[config.mk]
export PLATFORM = ihp-sg13g2
export DESIGN_NAME = pipe_hazard_ctrl
export DESIGN_NICKNAME = d
export VERILOG_FILES = /design/src/rtl/pipe_hazard_ctrl.sv
export SDC_FILE = /design/constraint.sdc
export NUM_CORES = 1
export LEC_CHECK = 0
export BUFFER_PORTS_ARGS = -buffer_cell sg13g2_buf_2
export CAP_MARGIN = 20
export CORE_MARGIN = 24
export CORE_UTILIZATION = 56
export DETAILED_ROUTE_END_ITERATION = 7
export PLACE_DENSITY = 0.85
export SLEW_MARGIN = 20
export SYNTH_ARGS = -nofsm -noshare
export SYNTH_HDL_FRONTEND = slang
export SYNTH_SLANG_ARGS = --single-unit
[constraint.sdc]
create_clock -name clock -period 2.07 [get_ports clock]
set_clock_uncertainty 0.15 [all_clocks]
set_input_delay 0.414 -clock clock [delete_from_list [all_inputs] [get_ports clock]]
set_output_delay 0.414 -clock clock [all_outputs]
set_load 0.01 [all_outputs]
[src/rtl/pipe_hazard_ctrl.sv]
// pipe_hazard_ctrl: pipeline stall/flush/freeze sequencer with EX forwarding,
// data-miss watchdog and saturating stall/flush performance counters.
module pipe_hazard_ctrl #(
    parameter int REG_W = 5,
    parameter int TMO_W = 8,
    parameter int CNT_W = 16
) (
    input  logic             clock,
    input  logic             reset_n,
    input  logic [REG_W-1:0] id_rs,
    input  logic [REG_W-1:0] id_rt,
    input  logic             id_uses_rt,
    input  logic [REG_W-1:0] ex_rs,
    input  logic [REG_W-1:0] ex_rt,
    input  logic [REG_W-1:0] ex_rd,
    input  logic             ex_memRead,
    input  logic             ex_pcSrc,
    input  logic [REG_W-1:0] mem_rd,
    input  logic             mem_regWrite,
    input  logic [REG_W-1:0] wb_rd,
    input  logic             wb_regWrite,
    input  logic             dmem_req,
    input  logic             dmem_ready,
    output logic             pc_write,
    output logic             if_id_write,
    output logic             if_id_flush,
    output logic             id_ex_write,
    output logic             id_ex_flush,
    output logic             ex_mem_write,
    output logic             mem_wb_flush,
    output logic [1:0]       forward_a,
    output logic [1:0]       forward_b,
    output logic [1:0]       state_o,
    output logic             error,
    output logic [CNT_W-1:0] stall_cnt,
    output logic [CNT_W-1:0] flush_cnt
);
    typedef enum logic [1:0] {RUN = 2'd0, DMISS = 2'd1, ERR = 2'd2} state_t;

    state_t           r_state, w_next;
    logic [TMO_W-1:0] r_wd, w_wd_next;
    logic             r_error;
    logic [CNT_W-1:0] r_stall, r_flush;
    logic             w_miss, w_load_use, w_branch, w_freeze;

    function automatic logic [1:0] fwd_sel(input logic [REG_W-1:0] src);
        if (mem_regWrite && mem_rd != '0 && mem_rd == src) return 2'b10;
        if (wb_regWrite && wb_rd != '0 && wb_rd == src) return 2'b01;
        return 2'b00;
    endfunction

    always_comb begin
        w_miss     = dmem_req && !dmem_ready;
        w_load_use = ex_memRead && ex_rd != '0 &&
                     (ex_rd == id_rs || (id_uses_rt && ex_rd == id_rt));
        w_next     = r_state;
        w_wd_next  = r_wd;
        w_branch   = 1'b0;
        w_freeze   = 1'b0;
        pc_write     = 1'b1;
        if_id_write  = 1'b1;
        if_id_flush  = 1'b0;
        id_ex_write  = 1'b1;
        id_ex_flush  = 1'b0;
        ex_mem_write = 1'b1;
        mem_wb_flush = 1'b0;
        unique case (r_state)
            RUN: begin
                if (w_miss) begin
                    w_freeze  = 1'b1;
                    w_next    = DMISS;
                    w_wd_next = TMO_W'(1);
                end else if (ex_pcSrc) begin
                    w_branch    = 1'b1;
                    if_id_flush = 1'b1;
                    id_ex_flush = 1'b1;
                end else if (w_load_use) begin
                    pc_write    = 1'b0;
                    if_id_write = 1'b0;
                    id_ex_flush = 1'b1;
                end
            end
            DMISS: begin
                if (dmem_ready) begin
                    w_next    = RUN;
                    w_wd_next = '0;
                end else begin
                    w_freeze  = 1'b1;
                    w_next    = &r_wd ? ERR : DMISS;
                    w_wd_next = &r_wd ? r_wd : r_wd + TMO_W'(1);
                end
            end
            default: w_freeze = 1'b1;
        endcase
        // A freeze holds every upstream register and drains MEM/WB with a bubble.
        if (w_freeze) begin
            pc_write     = 1'b0;
            if_id_write  = 1'b0;
            id_ex_write  = 1'b0;
            ex_mem_write = 1'b0;
            mem_wb_flush = 1'b1;
        end
        forward_a = fwd_sel(ex_rs);
        forward_b = fwd_sel(ex_rt);
        if (!reset_n) begin
            pc_write     = 1'b0;
            if_id_write  = 1'b0;
            if_id_flush  = 1'b1;
            id_ex_write  = 1'b0;
            id_ex_flush  = 1'b1;
            ex_mem_write = 1'b0;
            mem_wb_flush = 1'b1;
            forward_a    = 2'b00;
            forward_b    = 2'b00;
        end
    end

    always_ff @(posedge clock or negedge reset_n) begin
        if (!reset_n) begin
            r_state <= RUN;
            r_wd    <= '0;
            r_error <= 1'b0;
            r_stall <= '0;
            r_flush <= '0;
        end else begin
            r_state <= w_next;
            r_wd    <= w_wd_next;
            if (w_next == ERR) r_error <= 1'b1;
            if (!pc_write && r_state != ERR && !(&r_stall)) r_stall <= r_stall + CNT_W'(1);
            if (w_branch && !(&r_flush)) r_flush <= r_flush + CNT_W'(1);
        end
    end

    assign state_o   = r_state;
    assign error     = r_error;
    assign stall_cnt = r_stall;
    assign flush_cnt = r_flush;
endmodule

==> tab_implementation.tex, run 1 <==
\begin{tabular}{lr}
\hline
Metric & Value \\
\hline
\multicolumn{2}{l}{\textbf{Outcome}} \\
Outcome & complete, no violations \\
\multicolumn{2}{l}{\textbf{Routing}} \\
Residual DRC count & 0 \\
Number of nets with antenna violations after detailed routing & 0 \\
Violation count after the first detailed-routing iteration & 183 \\
Final WL & 9490 microns \\
Routed via count & roughly 2.2k \\
Routed length per placed instance & 25.1 microns \\
Number of detailed-routing iterations run before antenna repair & 5 \\
Via-to-Cell Ratio & about 5.7 \\
\multicolumn{2}{l}{\textbf{Critical path}} \\
Crit path max fanout & 4 \\
Sort of element at the end of the critical path & primary output \\
Worst reg2reg path endpoint & flush\_cnt[10] \\
Largest stage delay on the critical path & between 0.15 and 0.2 ns \\
Type of element launching the critical path & primary input \\
Cell type of the slowest stage on the worst timing path & sg13g2\_nor4\_1 \\
Register-to-Register Path Depth & 6 \\
Arrival @ worst endpoint & 1.22 ns \\
Reg-to-reg setup timing slack & 0.46 ns \\
Kind of critical path & primary input to primary output \\
Cells along the critical path & buf\_2 -> xor2\_1 -> nor4\_1 -> a22oi\_1 -> nor2\_1 -> nor2\_1 -> buf\_2 \\
Data required time at the worst endpoint & around 1.5 ns \\
Launch point of the worst reg-to-reg path & state\_o[1] \\
\multicolumn{2}{l}{\textbf{Timing}} \\
Shortest clock period the worst path allows after layout & 1.79 ns \\
Share of the clock period used by the worst path after layout & approximately 86\% \\
Number of endpoints with negative hold slack in the final report & 0 \\
Tightest hold margin & 0.148 ns \\
Total of endpoints with negative setup slack in the final report & 0 \\
Final setup slack of the worst path & roughly 0.28 ns \\
Measured slew at the worst slew-check pin & 0.332 ns \\
Max Clock Freq & 559 MHz \\
Max-slew headroom & 86.8\% \\
Pins over their fanout limit & 0 \\
Max Transition Viols Final & 0 \\
Setup TNS Final & 0 ns \\
RSZ-0062 raised after global routing & false \\
\multicolumn{2}{l}{\textbf{CTS}} \\
CTS-repair resized insts & 0 \\
Clk Tree Root Cell & sg13g2\_buf\_4 \\
Clock transition at path regs & 0.04 ns \\
Total number of clock tree sinks & 43 \\
CTS H-tree lvls & 3 \\
Num CTS Buffers & 9 \\
Clock tree from TritonCTS & built \\
CTS Hold Buffers Added & 0 \\
Buffer depth of the longest clock path & 2 \\
Clock network latency to the later pin of the worst-skew pair & 0.22 ns \\
Setup Buffers After CTS & 0 \\
\multicolumn{2}{l}{\textbf{Global route}} \\
Via count of the first global-routing pass & $\sim$2.2k \\
Initial antenna violation count & 0 \\
GRT Util Overall & between 6 and 7\% \\
Global-route congestion overflow total & 0 \\
First-pass GRT wire length & about 14000 microns \\
Maximum number of pins on one net before global-route repair & 9 \\
\multicolumn{2}{l}{\textbf{Placed design}} \\
Post-DP HPWL & 7860 microns \\
Cells after DPL & 364 \\
Number of I/O port buffers & 89 \\
Post-placement worst setup slack & 0.216 ns \\
Routability-driven placement congestion ratio & 0.579 \\
\multicolumn{2}{l}{\textbf{Hold path}} \\
WHS Path Cells & 1 \\
Startpoint of the most critical hold path & flush\_cnt[3] \\
Hold worst-path end & flush\_cnt[3] \\
Class of the tightest hold or removal check & flop to flop \\
\multicolumn{2}{l}{\textbf{Cells and area}} \\
Share of final-layout standard cells stronger than drive strength 1 & 26.5\% \\
Number of filler instances in the final layout & 372 \\
Final Net Count & roughly 420 \\
Area added between synthesis and finish & 21.6\% \\
Post-route core utilization & between 70 and 80\% \\
Final instance count without filler cells & 378 \\
Total inserted antenna cells & 0 \\
\multicolumn{2}{l}{\textbf{Power}} \\
Psw & 293 uW \\
Proportion of power drawn by flip-flops and latches & between 60\% and 70\% \\
Combinational share of power & 10.5\% \\
Leakage & between 0.15 and 0.2 uW \\
Max VDD drop & 3570 uV \\
Net switching fraction of the power & 17.0\% \\
Int Power & 1430 uW \\
Clock power share & 20.0\% \\
Total power divided by cell area & 313 nW/um\^{}2 \\
\multicolumn{2}{l}{\textbf{Yosys}} \\
Post-synth design cell area & 4530 sq um \\
Library cell with the largest summed area after synthesis & sg13g2\_dfrbpq\_1 \\
Number of distinct library cells after synthesis & 29 \\
Cell types with the largest area share after synthesis & sg13g2\_dfrbpq\_1, sg13g2\_xnor2\_1, sg13g2\_xor2\_1 \\
Post-synthesis register bit count & 43 \\
Post-Syn Instances & approximately 270 \\
Sequential share of the synthesized area & 46.5\% \\
Number of synthesis warnings & 1 \\
Number of nets in the synthesized netlist & 315 \\
Top cell type's share of synthesized area & 46.5\% \\
Post-synthesis average cell area & 16.7 sq um \\
\multicolumn{2}{l}{\textbf{Floorplan}} \\
Initial core utilization & about three fifths \\
Tap cell count & 0 \\
Die outline area & between 15000 and 20000 sq um \\
I/O pin count & 90 \\
Total number of placement rows & 23 \\
Chip width & 138 microns \\
Core area & 7800 sq um \\
Die height & 138 microns \\
\multicolumn{2}{l}{\textbf{Flow run}} \\
Max-cap violation count & 0 \\
\hline
\end{tabular}
-- cells in the mapped netlist --
cell	number
sg13g2_nor4_1	6
sg13g2_nand3b_1	2
sg13g2_inv_1	11
sg13g2_or3_1	2
sg13g2_xnor2_1	33
sg13g2_nor2_1	18
sg13g2_and3_1	2
sg13g2_buf_1	4
sg13g2_or2_1	3
sg13g2_a21oi_1	8
sg13g2_nand4_1	12
sg13g2_a221oi_1	1
sg13g2_xor2_1	24
sg13g2_nor2_2	2
sg13g2_nor3_1	6
sg13g2_and2_1	7
sg13g2_nand3_1	20
sg13g2_dfrbpq_1	43
sg13g2_a21o_1	2
sg13g2_nor2b_1	6
sg13g2_buf_2	1
sg13g2_nand2_1	21
sg13g2_o21ai_1	16
sg13g2_and4_1	8
sg13g2_mux2_1	2
sg13g2_or4_1	2
sg13g2_buf_8	1
sg13g2_nand2b_1	6
sg13g2_a22oi_1	2
-- per-stage QoR --
step                instance area, sq um  total power, uW
finish                              5500             1720
global route                        5500             1790
CTS                                 5500             1740
detailed placement                  5350             1390
global placement                    5350             1390
floorplan                           4530             1290
-- metal layers --
| metal | GRT usage, % | vias up | routed length (microns) |
|---|---|---|---|
| Metal5 | 0 | - | 0 |
| Metal3 | 9.35 | 31 | 3750 |
| Metal4 | 0 | 0 | 229 |
| Metal1 | - | 1180 | - |
| Metal2 | 18.6 | 953 | 5520 |
-- kinds of logic (layout without fill, tap and decap cells) --
family                    after synthesis  count (layout)  synth area share (%)
muxes                                   2               2                 0.801
DFF                                    43              43                  46.5
AOI/OAI and AO/OA                      29              29                  6.17
buffers and inverters                  17             124                  2.68
and+or+nand+nor                       123             123                  25.6
xor gates and xnor gates               57              57                  18.3
-- power by group through the flow --
stage	registers (uW)	clock network, uW	logic (uW)
CTS	1200	353	183
global route	1200	383	201
floorplan	1220	0	75.2
finish	1200	344	181
detailed placement	1210	0	183
global placement	1210	0	179
-- sequential cells by signal (all words and copies together), names as in the netlist --
signal / cells
flush_cnt: 16
r_wd: 8
state_o: 2
error: 1
stall_cnt: 16
-- area by class of cell --
| cell class | instances | area [sq um] | share of cell area (%) |
|---|---|---|---|
| clock buffers | 9 | 131 | 2.37 |
| inverters | 11 | 59.9 | 1.09 |
| multi-input cells | 211 | 2300 | 41.8 |
| flip-flops and latches | 43 | 2110 | 38.3 |
| repair buffers | 99 | 880 | 16.0 |
| clock inverters | 5 | 27.2 | 0.494 |
-- critical path, delay by kind of cell --
family,cells,cell delay (ns)
AOI/OAI and AO/OA,1,0.18
xor gates and xnor gates,1,0.10
buffers and inverters,2,0.17
and+or+nand+nor,3,0.35
-- worst max-delay path by stage --
stage                         start       endpoint  cells after the start
final                      ex_rd[1]    if_id_write                      7
after detailed placement   ex_rd[1]  stall_cnt[12]                      7
after floorplan            ex_rd[1]       pc_write                      6
after global placement     ex_rd[1]  stall_cnt[13]                      7
after global routing       ex_rd[0]       pc_write                      7
after CTS                 mem_rd[2]   forward_a[0]                      6
-- placed cells by master (no fill, tap or decap), types with 8 or more instances in the layout --
master           count
sg13g2_a21oi_1       8
sg13g2_and4_1        8
sg13g2_buf_4         9
sg13g2_nand4_1      12
sg13g2_nand2_1      21
sg13g2_buf_1        10
sg13g2_nand3_1      20
sg13g2_xor2_1       24
sg13g2_inv_1        16
sg13g2_dfrbpq_1     43
sg13g2_nor2_1       18
sg13g2_xnor2_1      33
sg13g2_buf_2        89
sg13g2_o21ai_1      16
(Power assumes the default switching activity.)
==> run 2, diff against run 1 <==
Settings changed: CELL_PAD_IN_SITES_DETAIL_PLACEMENT from default to 1, CELL_PAD_IN_SITES_GLOBAL_PLACEMENT from default to 1, CORE_UTILIZATION 56 to 44, PLACE_DENSITY 0.85 to 0.86.
==> tab_implementation.tex, run 2 (synthesized netlist as in run 1, its figures left out) <==
\begin{tabular}{lr}
\hline
Metric & Value \\
\hline
\multicolumn{2}{l}{\textbf{Cells and area}} \\
Number of filler instances in the final layout & 690 (+85\%) \\
Commonest cells after routing, fill and taps aside & sg13g2\_buf\_2, sg13g2\_dfrbpq\_1, sg13g2\_xnor2\_1 \\
Total inserted antenna cells & 0 (unchanged) \\
Post-route core utilization & 55.3\% (-15 points) \\
Most common cell after layout, fill and taps aside & sg13g2\_buf\_2 \\
Register area & 2110 sq um (unchanged) \\
Share of final-layout standard cells stronger than drive strength 1 & 26.5\% (unchanged) \\
Final Net Count & 419 (unchanged) \\
Area added between synthesis and finish & 21.6\% (unchanged) \\
Multi-input logic area & 2300 sq um (unchanged) \\
\multicolumn{2}{l}{\textbf{Timing}} \\
Shortest clock period the worst path allows after layout & 1.87 ns (+0.0854 ns) \\
Max Clock Freq & 534 MHz (-4.6\%) \\
Max Transition Viols Final & 0 (unchanged) \\
Total of endpoints with negative setup slack in the final report & 0 (unchanged) \\
Measured slew at the worst slew-check pin & 0.365 ns (+0.0332 ns) \\
Pins over their fanout limit & 0 (unchanged) \\
Share of the clock period used by the worst path after layout & 90.5\% (+4.1 points) \\
RSZ-0062 raised after global routing & false \\
Max-slew headroom & 85.4\% (-1.3 points) \\
Setup TNS Final & 0 ns (unchanged) \\
Number of endpoints with negative hold slack in the final report & 0 (unchanged) \\
\multicolumn{2}{l}{\textbf{CTS}} \\
CTS Hold Buffers Added & 0 (unchanged) \\
Clock tree from TritonCTS & built \\
CTS H-tree lvls & 3 (unchanged) \\
Clock network latency to the later pin of the worst-skew pair & 0.23 ns (about the same) \\
Total number of clock tree sinks & 43 (unchanged) \\
Buffer depth of the longest clock path & 2 (unchanged) \\
Setup Buffers After CTS & 0 (unchanged) \\
Clock transition at path regs & 0.04 ns (about the same) \\
Clk Tree Root Cell & sg13g2\_buf\_4 \\
CTS-repair resized insts & 0 (unchanged) \\
Num CTS Buffers & 9 (unchanged) \\
\multicolumn{2}{l}{\textbf{Power}} \\
Int Power & 1430 uW (about the same) \\
Psw & 304 uW (+3.8\%) \\
Max VDD drop & 3830 uV (+7.3\%) \\
Leakage & 0.268 uW (+53\%) \\
Clock power share & 20.3\% (+0.3 points) \\
Proportion of power drawn by flip-flops and latches & 69.1\% (-0.4 points) \\
Combinational share of power & 10.6\% (about the same) \\
Net switching fraction of the power & 17.5\% (+0.54 points) \\
Total power divided by cell area & 315 nW/um\^{}2 (+0.65\%) \\
\multicolumn{2}{l}{\textbf{Global route}} \\
Global-route congestion overflow total & 0 (unchanged) \\
Global routing Metal2 resource utilization & 18.3\% (-0.26 points) \\
Maximum number of pins on one net before global-route repair & 9 (unchanged) \\
Global-route layer with the greatest usage & Metal2 \\
Via count of the first global-routing pass & 2390 (+9.9\%) \\
Initial antenna violation count & 0 (unchanged) \\
GRT Util Overall & 6.71\% (+0.016 points) \\
First-pass GRT wire length & 16600 microns (+15\%) \\
Metal3 global-route usage & 9.47\% (+0.12 points) \\
Metal4 GRT Util & 0.145\% (+0.15 points) \\
\multicolumn{2}{l}{\textbf{Critical path}} \\
Number of buffer and inverter stages on the critical path & 2 (unchanged) \\
Worst reg2reg path endpoint & stall\_cnt[5] \\
Type of element launching the critical path & primary input \\
Cell class contributing the biggest share of worst-path delay & simple AND/OR/NAND/NOR gates \\
Kind of critical path & primary input to primary output \\
Arrival @ worst endpoint & 1.31 ns (+0.09 ns) \\
Cells along the critical path & buf\_2 -> or4\_1 -> o21ai\_1 -> nor4\_1 -> nor4\_1 -> buf\_2 \\
Launch point of the worst reg-to-reg path & state\_o[0] \\
Register-to-Register Path Depth & 6 (unchanged) \\
Cell type of the slowest stage on the worst timing path & sg13g2\_or4\_1 \\
Sort of element at the end of the critical path & primary output \\
Crit path max fanout & 3 (-1) \\
Reg-to-reg setup timing slack & 0.40 ns (-0.06 ns) \\
Data required time at the worst endpoint & 1.51 ns (about the same) \\
Largest stage delay on the critical path & 0.23 ns (+0.05 ns) \\
\multicolumn{2}{l}{\textbf{Floorplan}} \\
Die height & 149 microns (+8.4\%) \\
Total number of placement rows & 26 (+13\%) \\
Chip width & 149 microns (+8.4\%) \\
Die outline area & 22300 sq um (+17\%) \\
Core area & 9950 sq um (+28\%) \\
Initial core utilization & 45.5\% (-13 points) \\
Tap cell count & 0 (unchanged) \\
I/O pin count & 90 (unchanged) \\
\multicolumn{2}{l}{\textbf{Routing}} \\
Routed length per placed instance & 28.2 microns (+12\%) \\
Via-to-Cell Ratio & 5.85 (+2.3\%) \\
Number of nets with antenna violations after detailed routing & 0 (unchanged) \\
Residual DRC count & 0 (unchanged) \\
Violation count after the first detailed-routing iteration & 91 (-50\%) \\
Final WL & 10700 microns (+12\%) \\
Routed via count & 2213 (+2.3\%) \\
Number of detailed-routing iterations run before antenna repair & 4 (-1) \\
\multicolumn{2}{l}{\textbf{Flow run}} \\
Max-cap violation count & 0 (unchanged) \\
\multicolumn{2}{l}{\textbf{Hold path}} \\
Hold worst-path end & flush\_cnt[10] \\
Class of the tightest hold or removal check & flop to flop \\
WHS Path Cells & 1 (unchanged) \\
Startpoint of the most critical hold path & flush\_cnt[10] \\
\multicolumn{2}{l}{\textbf{Placed design}} \\
Number of I/O port buffers & 89 (unchanged) \\
Post-DP HPWL & 9020 microns (+15\%) \\
Routability-driven placement congestion ratio & 0.529 (-8.6\%) \\
\multicolumn{2}{l}{\textbf{Outcome}} \\
Outcome & complete, no violations \\
\hline
\end{tabular}
run 2: cell counts in the layout (fill, tap and decap cells not counted):
No cell type changed its count.
run 2: final cells by class:
class | instances | share of cell area (%)
inverter | 11 | 1.09
timing repair buffer | 99 | 16.0
clock inverter | 5 | 0.494
multi-input combinational | 211 | 41.8
sequential | 43 | 38.3
clock buffer | 9 | 2.37
run 2: power groups by stage:
stage	Clock [uW]	Sequential [uW]	Combinational, uW
after CTS	366	1200	188
after global routing	403	1200	203
after floorplan	0	1220	75.2
after global placement	0	1210	181
final	352	1200	183
after detailed placement	0	1210	187
run 2: metrics by stage:
stage                     std cells  setup slack, ns  total power (uW)  area, sq um  hold slack [ns]
final                           378            0.197              1730         5500            0.143
after global routing            378            0.124              1810         5500            0.168
after CTS                       378            0.209              1750         5500            0.150
after detailed placement        364            0.190              1400         5350            0.138
after global placement          364            0.243              1390         5350            0.130
after floorplan                 271            0.459              1290         4530            0.126
run 2: metal layers:
layer	wire [microns]	part of all wire (%)
Metal4	144	1.3
Metal3	4230	40
Metal5	0	0
Metal2	6300	59
run 2: worst max-delay path by stage:
stage                     startpoint  depth (start not counted)             to  slack, ns
after floorplan             ex_rd[1]                          6       pc_write       0.46
after global placement      ex_rd[1]                          7   stall_cnt[5]       0.24
after detailed placement    ex_rd[1]                          7  stall_cnt[13]       0.19
after CTS                  mem_rd[2]                          6   forward_a[0]       0.21
after global routing       mem_rd[2]                          6   forward_a[0]       0.12
final                      mem_rd[2]                          6   forward_a[0]       0.20
run 2: worst register-to-register path, delay by kind of cell, from the launching register on:
family | cells | stage delay, ns
flops | 1 | 0.25
xor+xnor | 1 | 0.12
simple gates | 4 | 0.66
compound gates | 1 | 0.37
==> run 3, diff against run 2 <==
Settings changed: CORE_ASPECT_RATIO from default to 1.4.
==> tab_implementation.tex, run 3 (synthesized netlist as in run 1, its figures left out) <==
\begin{tabular}{lr}
\hline
Metric & Value \\
\hline
\multicolumn{2}{l}{\textbf{Cells and area}} \\
Final Net Count & 418 (-0.24\%) \\
Register area & 2110 sq um (unchanged) \\
Number of filler instances in the final layout & 719 (+4.2\%) \\
Multi-input logic area & 2300 sq um (unchanged) \\
Area added between synthesis and finish & 21.4\% \\
Total inserted antenna cells & 0 (unchanged) \\
Most common cell after layout, fill and taps aside & sg13g2\_buf\_2 \\
Design Area, Final & 5500 sq um (-0.13\%) \\
Commonest cells after routing, fill and taps aside & sg13g2\_buf\_2, sg13g2\_dfrbpq\_1, sg13g2\_xnor2\_1 \\
Share of final-layout standard cells stronger than drive strength 1 & 26.5\% (+0.070 points) \\
\multicolumn{2}{l}{\textbf{Critical path}} \\
Worst setup path endpoint & pc\_write \\
Largest stage delay on the critical path & 0.20 ns (-0.03 ns) \\
Arrival @ worst endpoint & 1.25 ns (-0.06 ns) \\
Kind of critical path & primary input to primary output \\
Reg-to-reg setup timing slack & 0.40 ns (about the same) \\
Sort of element at the end of the critical path & primary output \\
Type of element launching the critical path & primary input \\
Worst reg2reg path endpoint & stall\_cnt[1] \\
Cells along the critical path & buf\_2 -> xor2\_1 -> nor4\_1 -> a22oi\_1 -> nor2\_1 -> nor2\_1 -> buf\_2 \\
Crit path max fanout & 4 (+1) \\
Register-to-Register Path Depth & 6 (unchanged) \\
Cell type of the slowest stage on the worst timing path & sg13g2\_nor4\_1 \\
Data required time at the worst endpoint & 1.51 ns (about the same) \\
Crit path launch & ex\_rd[1] \\
Launch point of the worst reg-to-reg path & state\_o[1] \\
\multicolumn{2}{l}{\textbf{Global route}} \\
Initial antenna violation count & 0 (unchanged) \\
Global-route congestion overflow total & 0 (unchanged) \\
Maximum number of pins on one net before global-route repair & 9 (unchanged) \\
First-pass GRT wire length & 16700 microns (+1.1\%) \\
GRT Util Overall & 6.79\% (+0.077 points) \\
Via count of the first global-routing pass & 2370 (-0.84\%) \\
\multicolumn{2}{l}{\textbf{Timing}} \\
Total of endpoints with negative setup slack in the final report & 0 (unchanged) \\
Number of endpoints with negative hold slack in the final report & 0 (unchanged) \\
Measured slew at the worst slew-check pin & 0.391 ns (+0.0264 ns) \\
Setup TNS Final & 0 ns (unchanged) \\
Max Clock Freq & 551 MHz (+3.1\%) \\
RSZ-0062 raised after global routing & false \\
Max-slew headroom & 84.4\% (-1.1 points) \\
Max Transition Viols Final & 0 (unchanged) \\
Final setup slack of the worst path & 0.254 ns (+0.0571 ns) \\
Tightest hold margin & 0.143 ns (+0.000800 ns) \\
Shortest clock period the worst path allows after layout & 1.82 ns (-0.0571 ns) \\
Share of the clock period used by the worst path after layout & 87.7\% (-2.8 points) \\
Pins over their fanout limit & 0 (unchanged) \\
\multicolumn{2}{l}{\textbf{Power}} \\
Net switching fraction of the power & 17.7\% (+0.17 points) \\
Proportion of power drawn by flip-flops and latches & 69.1\% (about the same) \\
Clock power share & 20.2\% (about the same) \\
Max VDD drop & 1980 uV (-48\%) \\
Int Power & 1430 uW (about the same) \\
Psw & 307 uW (+1.2\%) \\
Combinational share of power & 10.7\% (about the same) \\
Leakage & 0.268 uW (+0.25\%) \\
Total power divided by cell area & 316 nW/um\^{}2 (+0.32\%) \\
\multicolumn{2}{l}{\textbf{Floorplan}} \\
Tap cell count & 0 (unchanged) \\
I/O pin count & 90 (unchanged) \\
Total number of placement rows & 31 (+19\%) \\
Die outline area & 22500 sq um (+0.62\%) \\
Core area & 10000 sq um (+0.58\%) \\
Initial core utilization & 45.2\% (-0.26 points) \\
Die height & 168 microns (+12\%) \\
Chip width & 134 microns (-11\%) \\
\multicolumn{2}{l}{\textbf{CTS}} \\
Buffer depth of the longest clock path & 2 (unchanged) \\
Total number of clock tree sinks & 43 (unchanged) \\
CTS H-tree lvls & 3 (unchanged) \\
Setup Buffers After CTS & 0 (unchanged) \\
Num CTS Buffers & 9 (unchanged) \\
CTS Hold Buffers Added & 0 (unchanged) \\
Clock network latency to the later pin of the worst-skew pair & 0.23 ns (about the same) \\
Clock tree from TritonCTS & built \\
Clk Tree Root Cell & sg13g2\_buf\_4 \\
Clock transition at path regs & 0.04 ns (about the same) \\
CTS-repair resized insts & 0 (unchanged) \\
\multicolumn{2}{l}{\textbf{Routing}} \\
Routed length per placed instance & 28.9 microns (+2.2\%) \\
Number of detailed-routing iterations run before antenna repair & 4 (unchanged) \\
Violation count after the first detailed-routing iteration & 122 (+34\%) \\
Number of nets with antenna violations after detailed routing & 0 (unchanged) \\
Residual DRC count & 0 (unchanged) \\
Routed via count & 2203 (-0.45\%) \\
Final WL & 10900 microns (+1.9\%) \\
Via-to-Cell Ratio & 5.84 (-0.19\%) \\
\multicolumn{2}{l}{\textbf{Placed design}} \\
Routability-driven placement congestion ratio & 0.525 (-0.79\%) \\
Post-DP HPWL & 9160 microns (+1.5\%) \\
Number of I/O port buffers & 89 (unchanged) \\
Post-placement worst setup slack & 0.142 ns (-0.0484 ns) \\
Area after DPL & 5340 sq um (-0.14\%) \\
\multicolumn{2}{l}{\textbf{Hold path}} \\
Class of the tightest hold or removal check & flop to flop \\
\multicolumn{2}{l}{\textbf{Outcome}} \\
Outcome & complete, no violations \\
\multicolumn{2}{l}{\textbf{Flow run}} \\
Max-cap violation count & 0 (unchanged) \\
\hline
\end{tabular}
[run 3: area by class of cell]
type / count / share of cell area, %
clock inverter: 5 / 0.495
sequential: 43 / 38.3
clock buffer: 9 / 2.38
multi-input combinational: 211 / 41.8
inverter: 11 / 1.09
timing repair buffer: 98 / 15.9
[run 3: layer usage]
layer / wire [microns] / vias to the layer above / GRT usage, %
Metal5: 1 / - / 0
Metal2: 6840 / 991 / 19.8
Metal1: - / 1183 / -
Metal3: 3790 / 27 / 8.44
Metal4: 252 / 2 / 0.163
[run 3: critical path, delay by kind of cell]
| family | cells | cell delay [ns] |
|---|---|---|
| AND/OR/NAND/NOR | 3 | 0.38 |
| AO/OA/AOI/OAI | 1 | 0.17 |
| XOR/XNOR | 1 | 0.10 |
| buffers and inverters | 2 | 0.18 |
[run 3: how the worst min path moves through the flow]
stage | cells after the start | endpoint | slack, ns | startpoint
floorplan | 2 | r_wd[7] | 0.13 | r_wd[7]
global route | 1 | flush_cnt[10] | 0.16 | flush_cnt[10]
detailed placement | 1 | stall_cnt[10] | 0.13 | stall_cnt[10]
finish | 1 | stall_cnt[10] | 0.14 | stall_cnt[10]
global placement | 1 | stall_cnt[10] | 0.13 | stall_cnt[10]
CTS | 1 | stall_cnt[10] | 0.15 | stall_cnt[10]
[run 3: power by group through the flow]
stage               Clock (uW)  Sequential (uW)  Combinational [uW]
floorplan                    0             1220                75.2
global placement             0             1210                 181
detailed placement           0             1220                 188
CTS                        362             1200                 189
global route               393             1210                 205
finish                     351             1200                 185
[run 3: per-stage QoR]
step,cells,utilization [%],power [uW]
6_report,377,54.9,1740
5_1_grt,377,54.9,1810
4_1_cts,377,54.9,1750
3_5_place_dp,363,53.3,1400
3_3_place_gp,363,53.3,1390
2_1_floorplan,271,-,1290
